File: src/rtl/sqscmul_sched_pkg.sv
// Shared types and width helpers for the GF(4) square-scale-multiply issue scheduler.
package sqscmul_sched_pkg;

  typedef enum logic [1:0] {
    IDLE  = 2'd0,
    RUN   = 2'd1,
    DRAIN = 2'd2
  } state_e;

  function automatic int unsigned lat_f(input int unsigned pipelined);
    return (pipelined != 0) ? 1 : 0;
  endfunction

  function automatic int unsigned share_w_f(input int unsigned shares);
    return 4 * shares;
  endfunction

  function automatic int unsigned z_w_f(input int unsigned shares);
    return 2 * shares * (shares - 1);
  endfunction

endpackage

File: src/rtl/sqscmul_rsp_fifo.sv
// In-order response FIFO holding requester id plus masked result; data is zero while empty.
module sqscmul_rsp_fifo #(
  parameter int unsigned DEPTH = 2,
  parameter int unsigned IDW   = 1,
  parameter int unsigned DW    = 8
) (
  input  logic                       i_clk,
  input  logic                       i_rst,
  input  logic                       i_push,
  input  logic [IDW-1:0]             i_push_id,
  input  logic [DW-1:0]              i_push_q,
  input  logic                       i_pop,
  output logic                       o_valid,
  output logic [IDW-1:0]             o_id,
  output logic [DW-1:0]              o_q,
  output logic [$clog2(DEPTH+1)-1:0] o_count
);

  localparam int unsigned CW = $clog2(DEPTH + 1);
  localparam int unsigned PW = (DEPTH > 1) ? $clog2(DEPTH) : 1;

  logic [IDW-1:0] r_id [DEPTH];
  logic [DW-1:0]  r_q  [DEPTH];
  logic [PW-1:0]  r_wr_ptr;
  logic [PW-1:0]  r_rd_ptr;
  logic [CW-1:0]  r_count;
  logic           w_pop;

  function automatic logic [PW-1:0] ptr_inc(input logic [PW-1:0] p);
    return (32'(p) == DEPTH - 1) ? '0 : p + 1'b1;
  endfunction

  assign w_pop = i_pop && (r_count != '0);

  always_ff @(posedge i_clk) begin
    if (i_push) begin
      r_id[r_wr_ptr] <= i_push_id;
      r_q[r_wr_ptr]  <= i_push_q;
    end
  end

  always_ff @(posedge i_clk or posedge i_rst) begin
    if (i_rst) begin
      r_wr_ptr <= '0;
      r_rd_ptr <= '0;
      r_count  <= '0;
    end else begin
      if (i_push) r_wr_ptr <= ptr_inc(r_wr_ptr);
      if (w_pop)  r_rd_ptr <= ptr_inc(r_rd_ptr);
      case ({i_push, w_pop})
        2'b10:   r_count <= r_count + 1'b1;
        2'b01:   r_count <= r_count - 1'b1;
        default: r_count <= r_count;
      endcase
    end
  end

  assign o_valid = (r_count != '0);
  assign o_id    = o_valid ? r_id[r_rd_ptr] : '0;
  assign o_q     = o_valid ? r_q[r_rd_ptr]  : '0;
  assign o_count = r_count;

endmodule

File: src/rtl/sqscmul_gf4_sched.sv
// Issue scheduler for one shared masked GF(4) square-scale-multiply unit.
// SQSCMUL_RR_ARB_EN selects round-robin arbitration; otherwise lowest index wins.
module sqscmul_gf4_sched
  import sqscmul_sched_pkg::*;
#(
  parameter int unsigned SHARES    = 2,
  parameter int unsigned PIPELINED = 1,
  parameter int unsigned NREQ      = 2,
  parameter int unsigned RSP_DEPTH = 2
) (
  input  logic                             ClkxCI,
  input  logic                             RstxRI,
  input  logic                             EnxSI,
  output logic                             IdlexSO,
  input  logic [NREQ-1:0]                  ReqValidxSI,
  output logic [NREQ-1:0]                  ReqReadyxSO,
  input  logic [NREQ*4*SHARES-1:0]         ReqXxDI,
  input  logic [NREQ*4*SHARES-1:0]         ReqYxDI,
  input  logic                             RndValidxSI,
  output logic                             RndReadyxSO,
  input  logic [2*SHARES*(SHARES-1)-1:0]   RndxDI,
  output logic [4*SHARES-1:0]              MulXxDO,
  output logic [4*SHARES-1:0]              MulYxDO,
  output logic [2*SHARES*(SHARES-1)-1:0]   MulZxDO,
  input  logic [4*SHARES-1:0]              MulQxDI,
  output logic                             RspValidxSO,
  input  logic                             RspReadyxSI,
  output logic [$clog2(NREQ)-1:0]          RspIdxDO,
  output logic [4*SHARES-1:0]              RspQxDO
);

  localparam int unsigned LAT = lat_f(PIPELINED);
  localparam int unsigned SW  = share_w_f(SHARES);
  localparam int unsigned IDW = $clog2(NREQ);
  localparam int unsigned CW  = $clog2(RSP_DEPTH + 1);

  state_e         r_state;
  state_e         w_state_nxt;
  logic           w_any_req;
  logic           w_credit_ok;
  logic           w_fire;
  logic [IDW-1:0] w_gnt;
  logic [IDW-1:0] w_start;
  logic [CW-1:0]  w_fifo_cnt;
  logic [CW-1:0]  w_inflight;
  logic [CW:0]    w_used;
  logic           w_tag_exit;
  logic [IDW-1:0] w_tag_exit_id;

  always_ff @(posedge ClkxCI or posedge RstxRI) begin
    if (RstxRI) r_state <= IDLE;
    else        r_state <= w_state_nxt;
  end

  always_comb begin
    w_state_nxt = r_state;
    case (r_state)
      IDLE:    if (EnxSI) w_state_nxt = RUN;
      RUN:     if (!EnxSI) w_state_nxt = DRAIN;
      DRAIN:   if ((w_inflight == '0) && (w_fifo_cnt == '0)) w_state_nxt = IDLE;
      default: w_state_nxt = IDLE;
    endcase
  end

  assign IdlexSO = (r_state == IDLE);

`ifdef SQSCMUL_RR_ARB_EN
  logic [IDW-1:0] r_ptr;

  always_ff @(posedge ClkxCI or posedge RstxRI) begin
    if (RstxRI)      r_ptr <= '0;
    else if (w_fire) r_ptr <= (32'(w_gnt) == NREQ - 1) ? '0 : w_gnt + 1'b1;
  end

  assign w_start = r_ptr;
`else
  assign w_start = '0;
`endif

  // First valid requester at or after w_start, wrapping around
  always_comb begin
    w_any_req = 1'b0;
    w_gnt     = '0;
    for (int unsigned i = 0; i < NREQ; i++) begin
      for (int unsigned j = 0; j < NREQ; j++) begin
        if (!w_any_req && ReqValidxSI[j] && (((32'(w_start) + i) % NREQ) == j)) begin
          w_any_req = 1'b1;
          w_gnt     = IDW'(j);
        end
      end
    end
  end

  // Everything issued but not yet popped holds a FIFO slot in reserve
  assign w_used      = {1'b0, w_fifo_cnt} + {1'b0, w_inflight};
  assign w_credit_ok = (w_used < (CW+1)'(RSP_DEPTH));
  assign w_fire      = (r_state == RUN) && w_any_req && RndValidxSI && w_credit_ok;

  always_comb begin
    ReqReadyxSO = '0;
    RndReadyxSO = 1'b0;
    MulXxDO     = '0;
    MulYxDO     = '0;
    MulZxDO     = '0;
    if (w_fire) begin
      RndReadyxSO = 1'b1;
      MulZxDO     = RndxDI;
      for (int unsigned r = 0; r < NREQ; r++) begin
        if (w_gnt == IDW'(r)) begin
          ReqReadyxSO[r] = 1'b1;
          MulXxDO        = ReqXxDI[r*SW +: SW];
          MulYxDO        = ReqYxDI[r*SW +: SW];
        end
      end
    end
  end

  generate
    if (LAT == 0) begin : g_lat0
      assign w_tag_exit    = w_fire;
      assign w_tag_exit_id = w_gnt;
      assign w_inflight    = '0;
    end else begin : g_latn
      logic [LAT-1:0]          r_tag_vld;
      logic [LAT-1:0][IDW-1:0] r_tag_id;

      always_ff @(posedge ClkxCI or posedge RstxRI) begin
        if (RstxRI) begin
          r_tag_vld <= '0;
          r_tag_id  <= '0;
        end else begin
          r_tag_vld[0] <= w_fire;
          r_tag_id[0]  <= w_gnt;
          for (int unsigned i = 1; i < LAT; i++) begin
            r_tag_vld[i] <= r_tag_vld[i-1];
            r_tag_id[i]  <= r_tag_id[i-1];
          end
        end
      end

      always_comb begin
        w_inflight = '0;
        for (int unsigned i = 0; i < LAT; i++) w_inflight = w_inflight + CW'(r_tag_vld[i]);
      end

      assign w_tag_exit    = r_tag_vld[LAT-1];
      assign w_tag_exit_id = r_tag_id[LAT-1];
    end
  endgenerate

  sqscmul_rsp_fifo #(
    .DEPTH (RSP_DEPTH),
    .IDW   (IDW),
    .DW    (SW)
  ) u_rsp_fifo (
    .i_clk     (ClkxCI),
    .i_rst     (RstxRI),
    .i_push    (w_tag_exit),
    .i_push_id (w_tag_exit_id),
    .i_push_q  (MulQxDI),
    .i_pop     (RspReadyxSI),
    .o_valid   (RspValidxSO),
    .o_id      (RspIdxDO),
    .o_q       (RspQxDO),
    .o_count   (w_fifo_cnt)
  );

endmodule

File: config.mk
export PLATFORM = asap7
export DESIGN_NAME = sqscmul_gf4_sched
export DESIGN_NICKNAME = d
export VERILOG_FILES = /design/src/rtl/sqscmul_sched_pkg.sv /design/src/rtl/sqscmul_rsp_fifo.sv /design/src/rtl/sqscmul_gf4_sched.sv
export SDC_FILE = /design/constraint.sdc
export NUM_CORES = 1
export LEC_CHECK = 0
export ABC_AREA = 1
export BUFFER_PORTS_ARGS = -buffer_cell BUFx4_ASAP7_75t_R
export CORE_AREA = 1 1 9.3 9.5
export CORNER = WC
export CTS_BUF_LIST = BUFx2_ASAP7_75t_R BUFx4_ASAP7_75t_R BUFx8_ASAP7_75t_R
export DETAILED_ROUTE_END_ITERATION = 10
export DIE_AREA = 0 0 10.3 10.5
export PLACE_DENSITY = 0.84
export SETUP_SLACK_MARGIN = 2.0
export SLEW_MARGIN = 40
export SYNTH_ARGS = -nofsm -noshare
export SYNTH_HDL_FRONTEND = slang
export SYNTH_HIERARCHICAL = 1
export SYNTH_MINIMUM_KEEP_SIZE = 0
export SYNTH_SLANG_ARGS = --single-unit
File: constraint.sdc
# times in ps, capacitances in fF
create_clock -name ClkxCI -period 600 [get_ports ClkxCI]
set_input_delay 30 -clock ClkxCI [delete_from_list [all_inputs] [get_ports ClkxCI]]
set_output_delay 30 -clock ClkxCI [all_outputs]
set_load 2 [all_outputs]
Yosys cells after proc, flatten, opt, wreduce, memory -nomap -nowiden

Memories as Yosys holds them, arrays and structs flattened.
Cells that the tools add are included.

Memory bits (read-only): 0
Memory bits (writable): 18
Flip-flop bits (word level): 8
Bits in latches: 0
Logic and storage cells: 57
Memories kept: 2

Memory list:

| name            | depth | width | rd ports | clocked after Yosys merged registers in | write ports | line                   | source |
|---|---|---|---|---|---|---|---|
| u_rsp_fifo.r_q  | 2     | 8     | 1        | 0                                       | 1           | sqscmul_rsp_fifo.sv:23 | `logic [DW-1:0] r_q [DEPTH];` |
| u_rsp_fifo.r_id | 2     | 1     | 1        | 0                                       | 1           | sqscmul_rsp_fifo.sv:22 | `logic [IDW-1:0] r_id [DEPTH];` |

Reduce and logical (&&, ||, !) cells: 13
Div/mod/pow operators: 0
Eq/ne operators: 7
Order comparisons: 1
$add $sub $neg: 5
Bitwise logic cells: 0
Muxes and demuxes: 23
$mul: 0
Shift-type cells: 0

Operators by type and width:

| cell                                                | number |
|---|---|
| two-way mux 8 bit                                   | 5 |
| two-way mux 1 bit                                   | 11 |
| two-way mux 2 bit                                   | 4 |
| logical AND 1 bit                                   | 6 |
| zero test 2 bit                                     | 3 |
| inequality test 2 bit, second input constant        | 3 |
| case mux 2 bit (3 select lines)                     | 1 |
| equality test 2 x 1 -> 1 bit, second input constant | 2 |
| equality test 2 bit, second input constant          | 2 |
| two-way mux 4 bit                                   | 1 |
| case mux 2 bit (2 select lines)                     | 1 |
| nonzero test 2 bit                                  | 2 |
| adder 2 x 1 -> 3 bit                                | 1 |
| < comparator 3 x 2 -> 1 bit, second input constant  | 1 |
| AND reduction 3 bit                                 | 1 |
| adder 1 bit, second input constant                  | 2 |
| adder 2 x 1 -> 2 bit, second input constant         | 1 |
| subtractor 2 x 1 -> 2 bit, second input constant    | 1 |
| zero test 1 bit                                     | 1 |

Logic depth before layout (Yosys ltp)

Depth after elaboration: 8
Depth in mapped cells: 8
Depth with buffers taken out: 6

Cells and area by module

The synthesis kept the hierarchy.

By module, submodules not included:

| module            | times used | area each (sq um) | cells an instance | sequential area each (sq um) |
|---|---|---|---|---|
| sqscmul_gf4_sched | 1          | 15.674            | 144               | 1.516 |
| sqscmul_rsp_fifo  | 1          | 15.586            | 113               | 6.765 |

Worst setup path before layout

OpenSTA, ideal clock, no wires.

Path kind: reg-to-output
From: reg u_rsp_fifo.r_count[1], in the netlist u_rsp_fifo/o_count[1]
To: out MulXxDO[0]
Path buffers: 1
Arrival: 319.5 ps
Setup slack: 250.5 ps
Stages on the path, launching flop included: 8
Cells stage by stage: DFFASRHQNx1 > INVx2 > INVx1 > NAND2x1 > NOR2x2 > NAND2x2 > BUFx12f > NOR2x2

Cells in the longest elaborated chain, start to end: 4

Ends and longest elaborated chain:

| what                        | line                     | source |
|---|---|---|
| start: declaration          | sqscmul_rsp_fifo.sv:26   | `logic [CW-1:0] r_count;` |
| start signal: assignment    | sqscmul_rsp_fifo.sv:51   | `2'b10: r_count <= r_count + 1'b1;` |
| start signal: assignment    | sqscmul_rsp_fifo.sv:52   | `2'b01: r_count <= r_count - 1'b1;` |
| start signal: assignment    | sqscmul_rsp_fifo.sv:53   | `default: r_count <= r_count;` |
| adder 2 x 1 -> 3 bit        | sqscmul_gf4_sched.sv:95  | `assign w_used = {1'b0, w_fifo_cnt} + {1'b0, w_inflight};` |
| < comparator 3 x 2 -> 1 bit | sqscmul_gf4_sched.sv:96  | `assign w_credit_ok = (w_used < (CW+1)'(RSP_DEPTH));` |
| logical AND 1 bit           | sqscmul_gf4_sched.sv:97  | `assign w_fire = (r_state == RUN) && w_any_req && RndValidxSI && w_credit_ok;` |
| two-way mux 8 bit           | sqscmul_gf4_sched.sv:105 | `if (w_fire) begin` |
| end: declaration            | sqscmul_gf4_sched.sv:22  | `output logic [4*SHARES-1:0] MulXxDO,` |

No other way between the ends.

Worst setup path after layout

From: reg u_rsp_fifo.r_count[1], in the netlist u_rsp_fifo/o_count[1]
To: out MulYxDO[7]

Cells in the longest elaborated chain, start to end: 4

Ends and longest elaborated chain:

| what                        | line                     | source |
|---|---|---|
| adder 2 x 1 -> 3 bit        | sqscmul_gf4_sched.sv:95  |  |
| < comparator 3 x 2 -> 1 bit | sqscmul_gf4_sched.sv:96  |  |
| logical AND 1 bit           | sqscmul_gf4_sched.sv:97  |  |
| two-way mux 8 bit           | sqscmul_gf4_sched.sv:105 |  |
| end: declaration            | sqscmul_gf4_sched.sv:23  | `output logic [4*SHARES-1:0] MulYxDO,` |

No other way between the ends.

==> summary.md <==
| Metric | Value |
|---|---|
| Status | `finished clean` |
| Iteration-0 DRC count of the detailed router | `35` |
| Top achievable clock speed | `1770 MHz` |
| Clk Tree Root Cell | `BUFx2_ASAP7_75t_R` |
| Fin util | `0.594` |
| Share of final-layout standard cells stronger than drive strength 1 | `0.427` |
| Most used standard cell by instance count after synthesis | `INVx1_ASAP7_75t_R` |
| Worst Reg2Reg Path Length in Cells | `7` |
| Count of yosys warnings during synthesis | `33` |
| Post-Route Setup TNS | `0 ps` |
| Global-route wire length before repair | `961 µm` |
| Sum of internal, switching and leakage power | `260 µW` |
| Worst rel slew slack | `0.513` |
| Worst IR drop on VDD | `0.00191 V` |
| Reported max-cap violation count | `0` |
| Layout overhead on the synthesized area | `31.3%` |
| Total routing resource utilization after global routing | `0.0666` |
| Leak pwr | `506 nW` |
| Number of remaining DRC errors | `0` |
| Endpoint kind of the worst setup timing path | `output port` |
| Largest driver fanout on the critical path | `10` |
| Pre-Repair DR Iteration Count | `2` |
| PnR worst setup slack | `35.9 ps` |
| Slowest library cell on the worst path | `DFFASRHQNx1_ASAP7_75t_R` |
| Clock net sink count | `26` |
| M4 WL | `53 µm` |
| Clock Pin Slew Worst Setup and Hold Paths | `65 ps` |
| Number of cells on the worst hold path | `4` |
| FF+latch count, synth | `26` |
| Pin count of the biggest net entering global routing | `20` |
| Effective utilization at floorplan | `0.452` |
| Standard-cell row count | `31` |
| Routed Antenna Nets | `0` |
| Core Box Area | `69.2 µm²` |
| Type of the most critical hold path | `in2reg` |
| Setup repair after global routing missed its margin | `no` |
| Endpoint required time on the critical path | `570 ps` |
| Worst flop-to-flop path startpoint | `u_rsp_fifo/o_count[1]$_DFFE_PP0P_` |
| M3 routed WL | `268 µm` |
| Type of the setup path with the least slack | `reg2out` |
| Final critical path time including I/O delays and setup | `564 ps` |
| Port Buffer Count | `84` |
| Worst EP arrival | `534 ps` |
| Number of standard cells in the layout, taps in and fillers out | `416` |
| Non-Filler Cell Area, Final | `41.1 µm²` |
| Instance area after placement | `39.7 µm²` |
| Final Setup Violations | `0` |
| Number of nets in the layout | `406` |
| Post-cts repair resize count | `0` |
| Hold WS | `8.57 ps` |
| Top post-synthesis cells by count | `INVx1_ASAP7_75t_R, NAND2x1_ASAP7_75t_R, NOR2x1_ASAP7_75t_R` |
| Routed via count divided by cell count | `5.37` |
| Worst setup startpoint | `u_rsp_fifo/o_count[1]$_DFFE_PP0P_` |
| Clock tree skew after final layout | `5.02 ps` |
| WP buf/inv | `4` |
| CTS tree | `done` |
| Ant diodes | `0` |
| Synthesized instance count | `257` |
| Number of stages on the worst setup path | `8` |
| Share of the clock period used by the worst path after layout | `0.940` |
| Share of flip-flops with an asynchronous set or reset | `0.308` |
| Detailed-routing wirelength on M2 | `204 µm` |
| Most area-consuming cells after synthesis | `DFFHQNx1_ASAP7_75t_R, NOR2x2_ASAP7_75t_R, DFFASRHQNx1_ASAP7_75t_R, NAND2x1_ASAP7_75t_R, NOR2x1_ASAP7_75t_R` |
| Ordered list of cells on the worst path | `INVx2 -> INVx1 -> NAND2x1 -> NOR2x2 -> NAND2x2 -> BUFx6f -> NOR2x1 -> BUFx4` |
| Die area | `108 µm²` |
| Share of Yosys cell area claimed by the top area cell type | `0.168` |
| Share of the yosys chip area belonging to registers | `0.265` |
| Total power divided by cell area | `6340 mW/mm²` |
| Placer's final routability congestion estimate | `0.556` |
| Max-slew violation total from the final report | `0` |
| Gr ovfl total | `0` |
| Worst-Margin Slew | `156 ps` |
| Largest area contributor in the netlist | `DFFHQNx1_ASAP7_75t_R` |
| Worst skew pair latency | `74 ps` |
| Floorplan die width | `10.3 µm` |
| Overall via count from detail_route | `2235` |
| Number of buffers on the longest clock path | `2` |
| Dpl cells | `398` |
| Count of final hold-check violations | `0` |
| Routed WL per cell | `1.38 µm` |
| Netlist cell types | `29` |
| Primary FF master, synth | `DFFHQNx1_ASAP7_75t_R` |
| Dominant delay contributor by cell family on the critical path | `buffers and inverters` |
| Detailed placement HPWL | `468 µm` |
| Worst Min Path Start | `EnxSI` |
| Num ports | `85` |
| Die Y | `10.5 µm` |
| Detailed Route WL | `575 µm` |
| Number of buffers created by CTS | `3` |
| Via count of the first global-routing pass | `2292` |
| Netlist area before placement | `31.3 µm²` |
| Syn_area_per_cell | `0.122 µm²` |
| Level count of the clock H-tree | `1` |
| Post-Place Setup Slack | `134 ps` |
| Sort of element at the start of the critical path | `flip-flop` |
| Max stage delay on crit path | `135 ps` |
## cells by family after synthesis
family,synth area share
XOR/XNOR,0.0154
other,0.00280
AND/OR/NAND/NOR,0.429
AO/OA/AOI/OAI,0.130
buffers and inverters,0.159
flip-flops,0.265
## layer usage
metal | vias to the layer above | part of all wire | GRT usage
M1 | 953 | - | -
M2 | 1094 | 0.35 | 0.133
M3 | 129 | 0.47 | 0.128
M4 | 59 | 0.092 | 0.0290
M5 | 0 | 0.085 | 0.0363
M6 | 0 | 0 | 0
M7 | - | 0 | 0
## final timing paths
kind / end / slack [ps]
worst max-delay path: MulYxDO[7] / 36
worst min-delay path: r_state[1]$_DFFE_PP0P_ / 9
worst max register to register: g_latn.r_tag_vld$_DFF_PP0_ / 197
worst min register to register: u_rsp_fifo/r_q[1][0]$_DFFE_PP_ / 100
max in group asynchronous: g_latn.r_tag_vld$_DFF_PP0_ / 551
min in group asynchronous: u_rsp_fifo/r_rd_ptr$_DFFE_PP0P_ / 17
## where the power goes
| group | internal [mW] | leakage [nW] | switching (mW) |
|---|---|---|---|
| logic | 0.0824 | 428 | 0.0704 |
| registers | 0.0718 | 73.7 | 0.0182 |
| clock network | 0.00531 | 3.77 | 0.0118 |
## state kept, by name, indices dropped and copies added, names as in the netlist
| name | flops |
|---|---|
| u_rsp_fifo/o_count | 2 |
| g_latn.r_tag_vld | 1 |
| r_state | 2 |
| u_rsp_fifo/r_q | 16 |
| u_rsp_fifo/r_rd_ptr | 1 |
| g_latn.r_tag_id | 1 |
| u_rsp_fifo/r_wr_ptr | 1 |
| u_rsp_fifo/r_id | 2 |
## placed cells by master, fill, tap and decap left out, types with 9 or more instances in the layout
master                 n
NOR2x2_ASAP7_75t_R    23
BUFx4_ASAP7_75t_R     84
AOI21x1_ASAP7_75t_R   17
NOR2x1_ASAP7_75t_R    31
NOR3x1_ASAP7_75t_R    16
INVx1_ASAP7_75t_R     49
DFFHQNx1_ASAP7_75t_R  18
NAND2x1_ASAP7_75t_R   33
AND3x1_ASAP7_75t_R    10
OA21x2_ASAP7_75t_R     9
BUFx2_ASAP7_75t_R     16
## repair_timing
| item | in CTS | in global routing |
|---|---|---|
| hold buffers | 12 | 0 |
| setup buffers | 0 | 0 |
| endpoints found under the hold margin | 27 | 0 |
## final cells by class
class	count	area [µm²]
fill	349	28.1
multi-input combinational	162	17.9
timing repair buffer	100	9.91
sequential	26	8.28
inverter	54	2.48
tap	62	1.81
tie	8	0.350
clock buffer	4	0.292
## tightest hold or removal path: stages
cell,delay [ps]
BUFx2_ASAP7_75t_R,19
BUFx4_ASAP7_75t_R,31
OR3x1_ASAP7_75t_R,25
OAI21x1_ASAP7_75t_R,12
No activity file was read; power rests on OpenSTA's default activity.
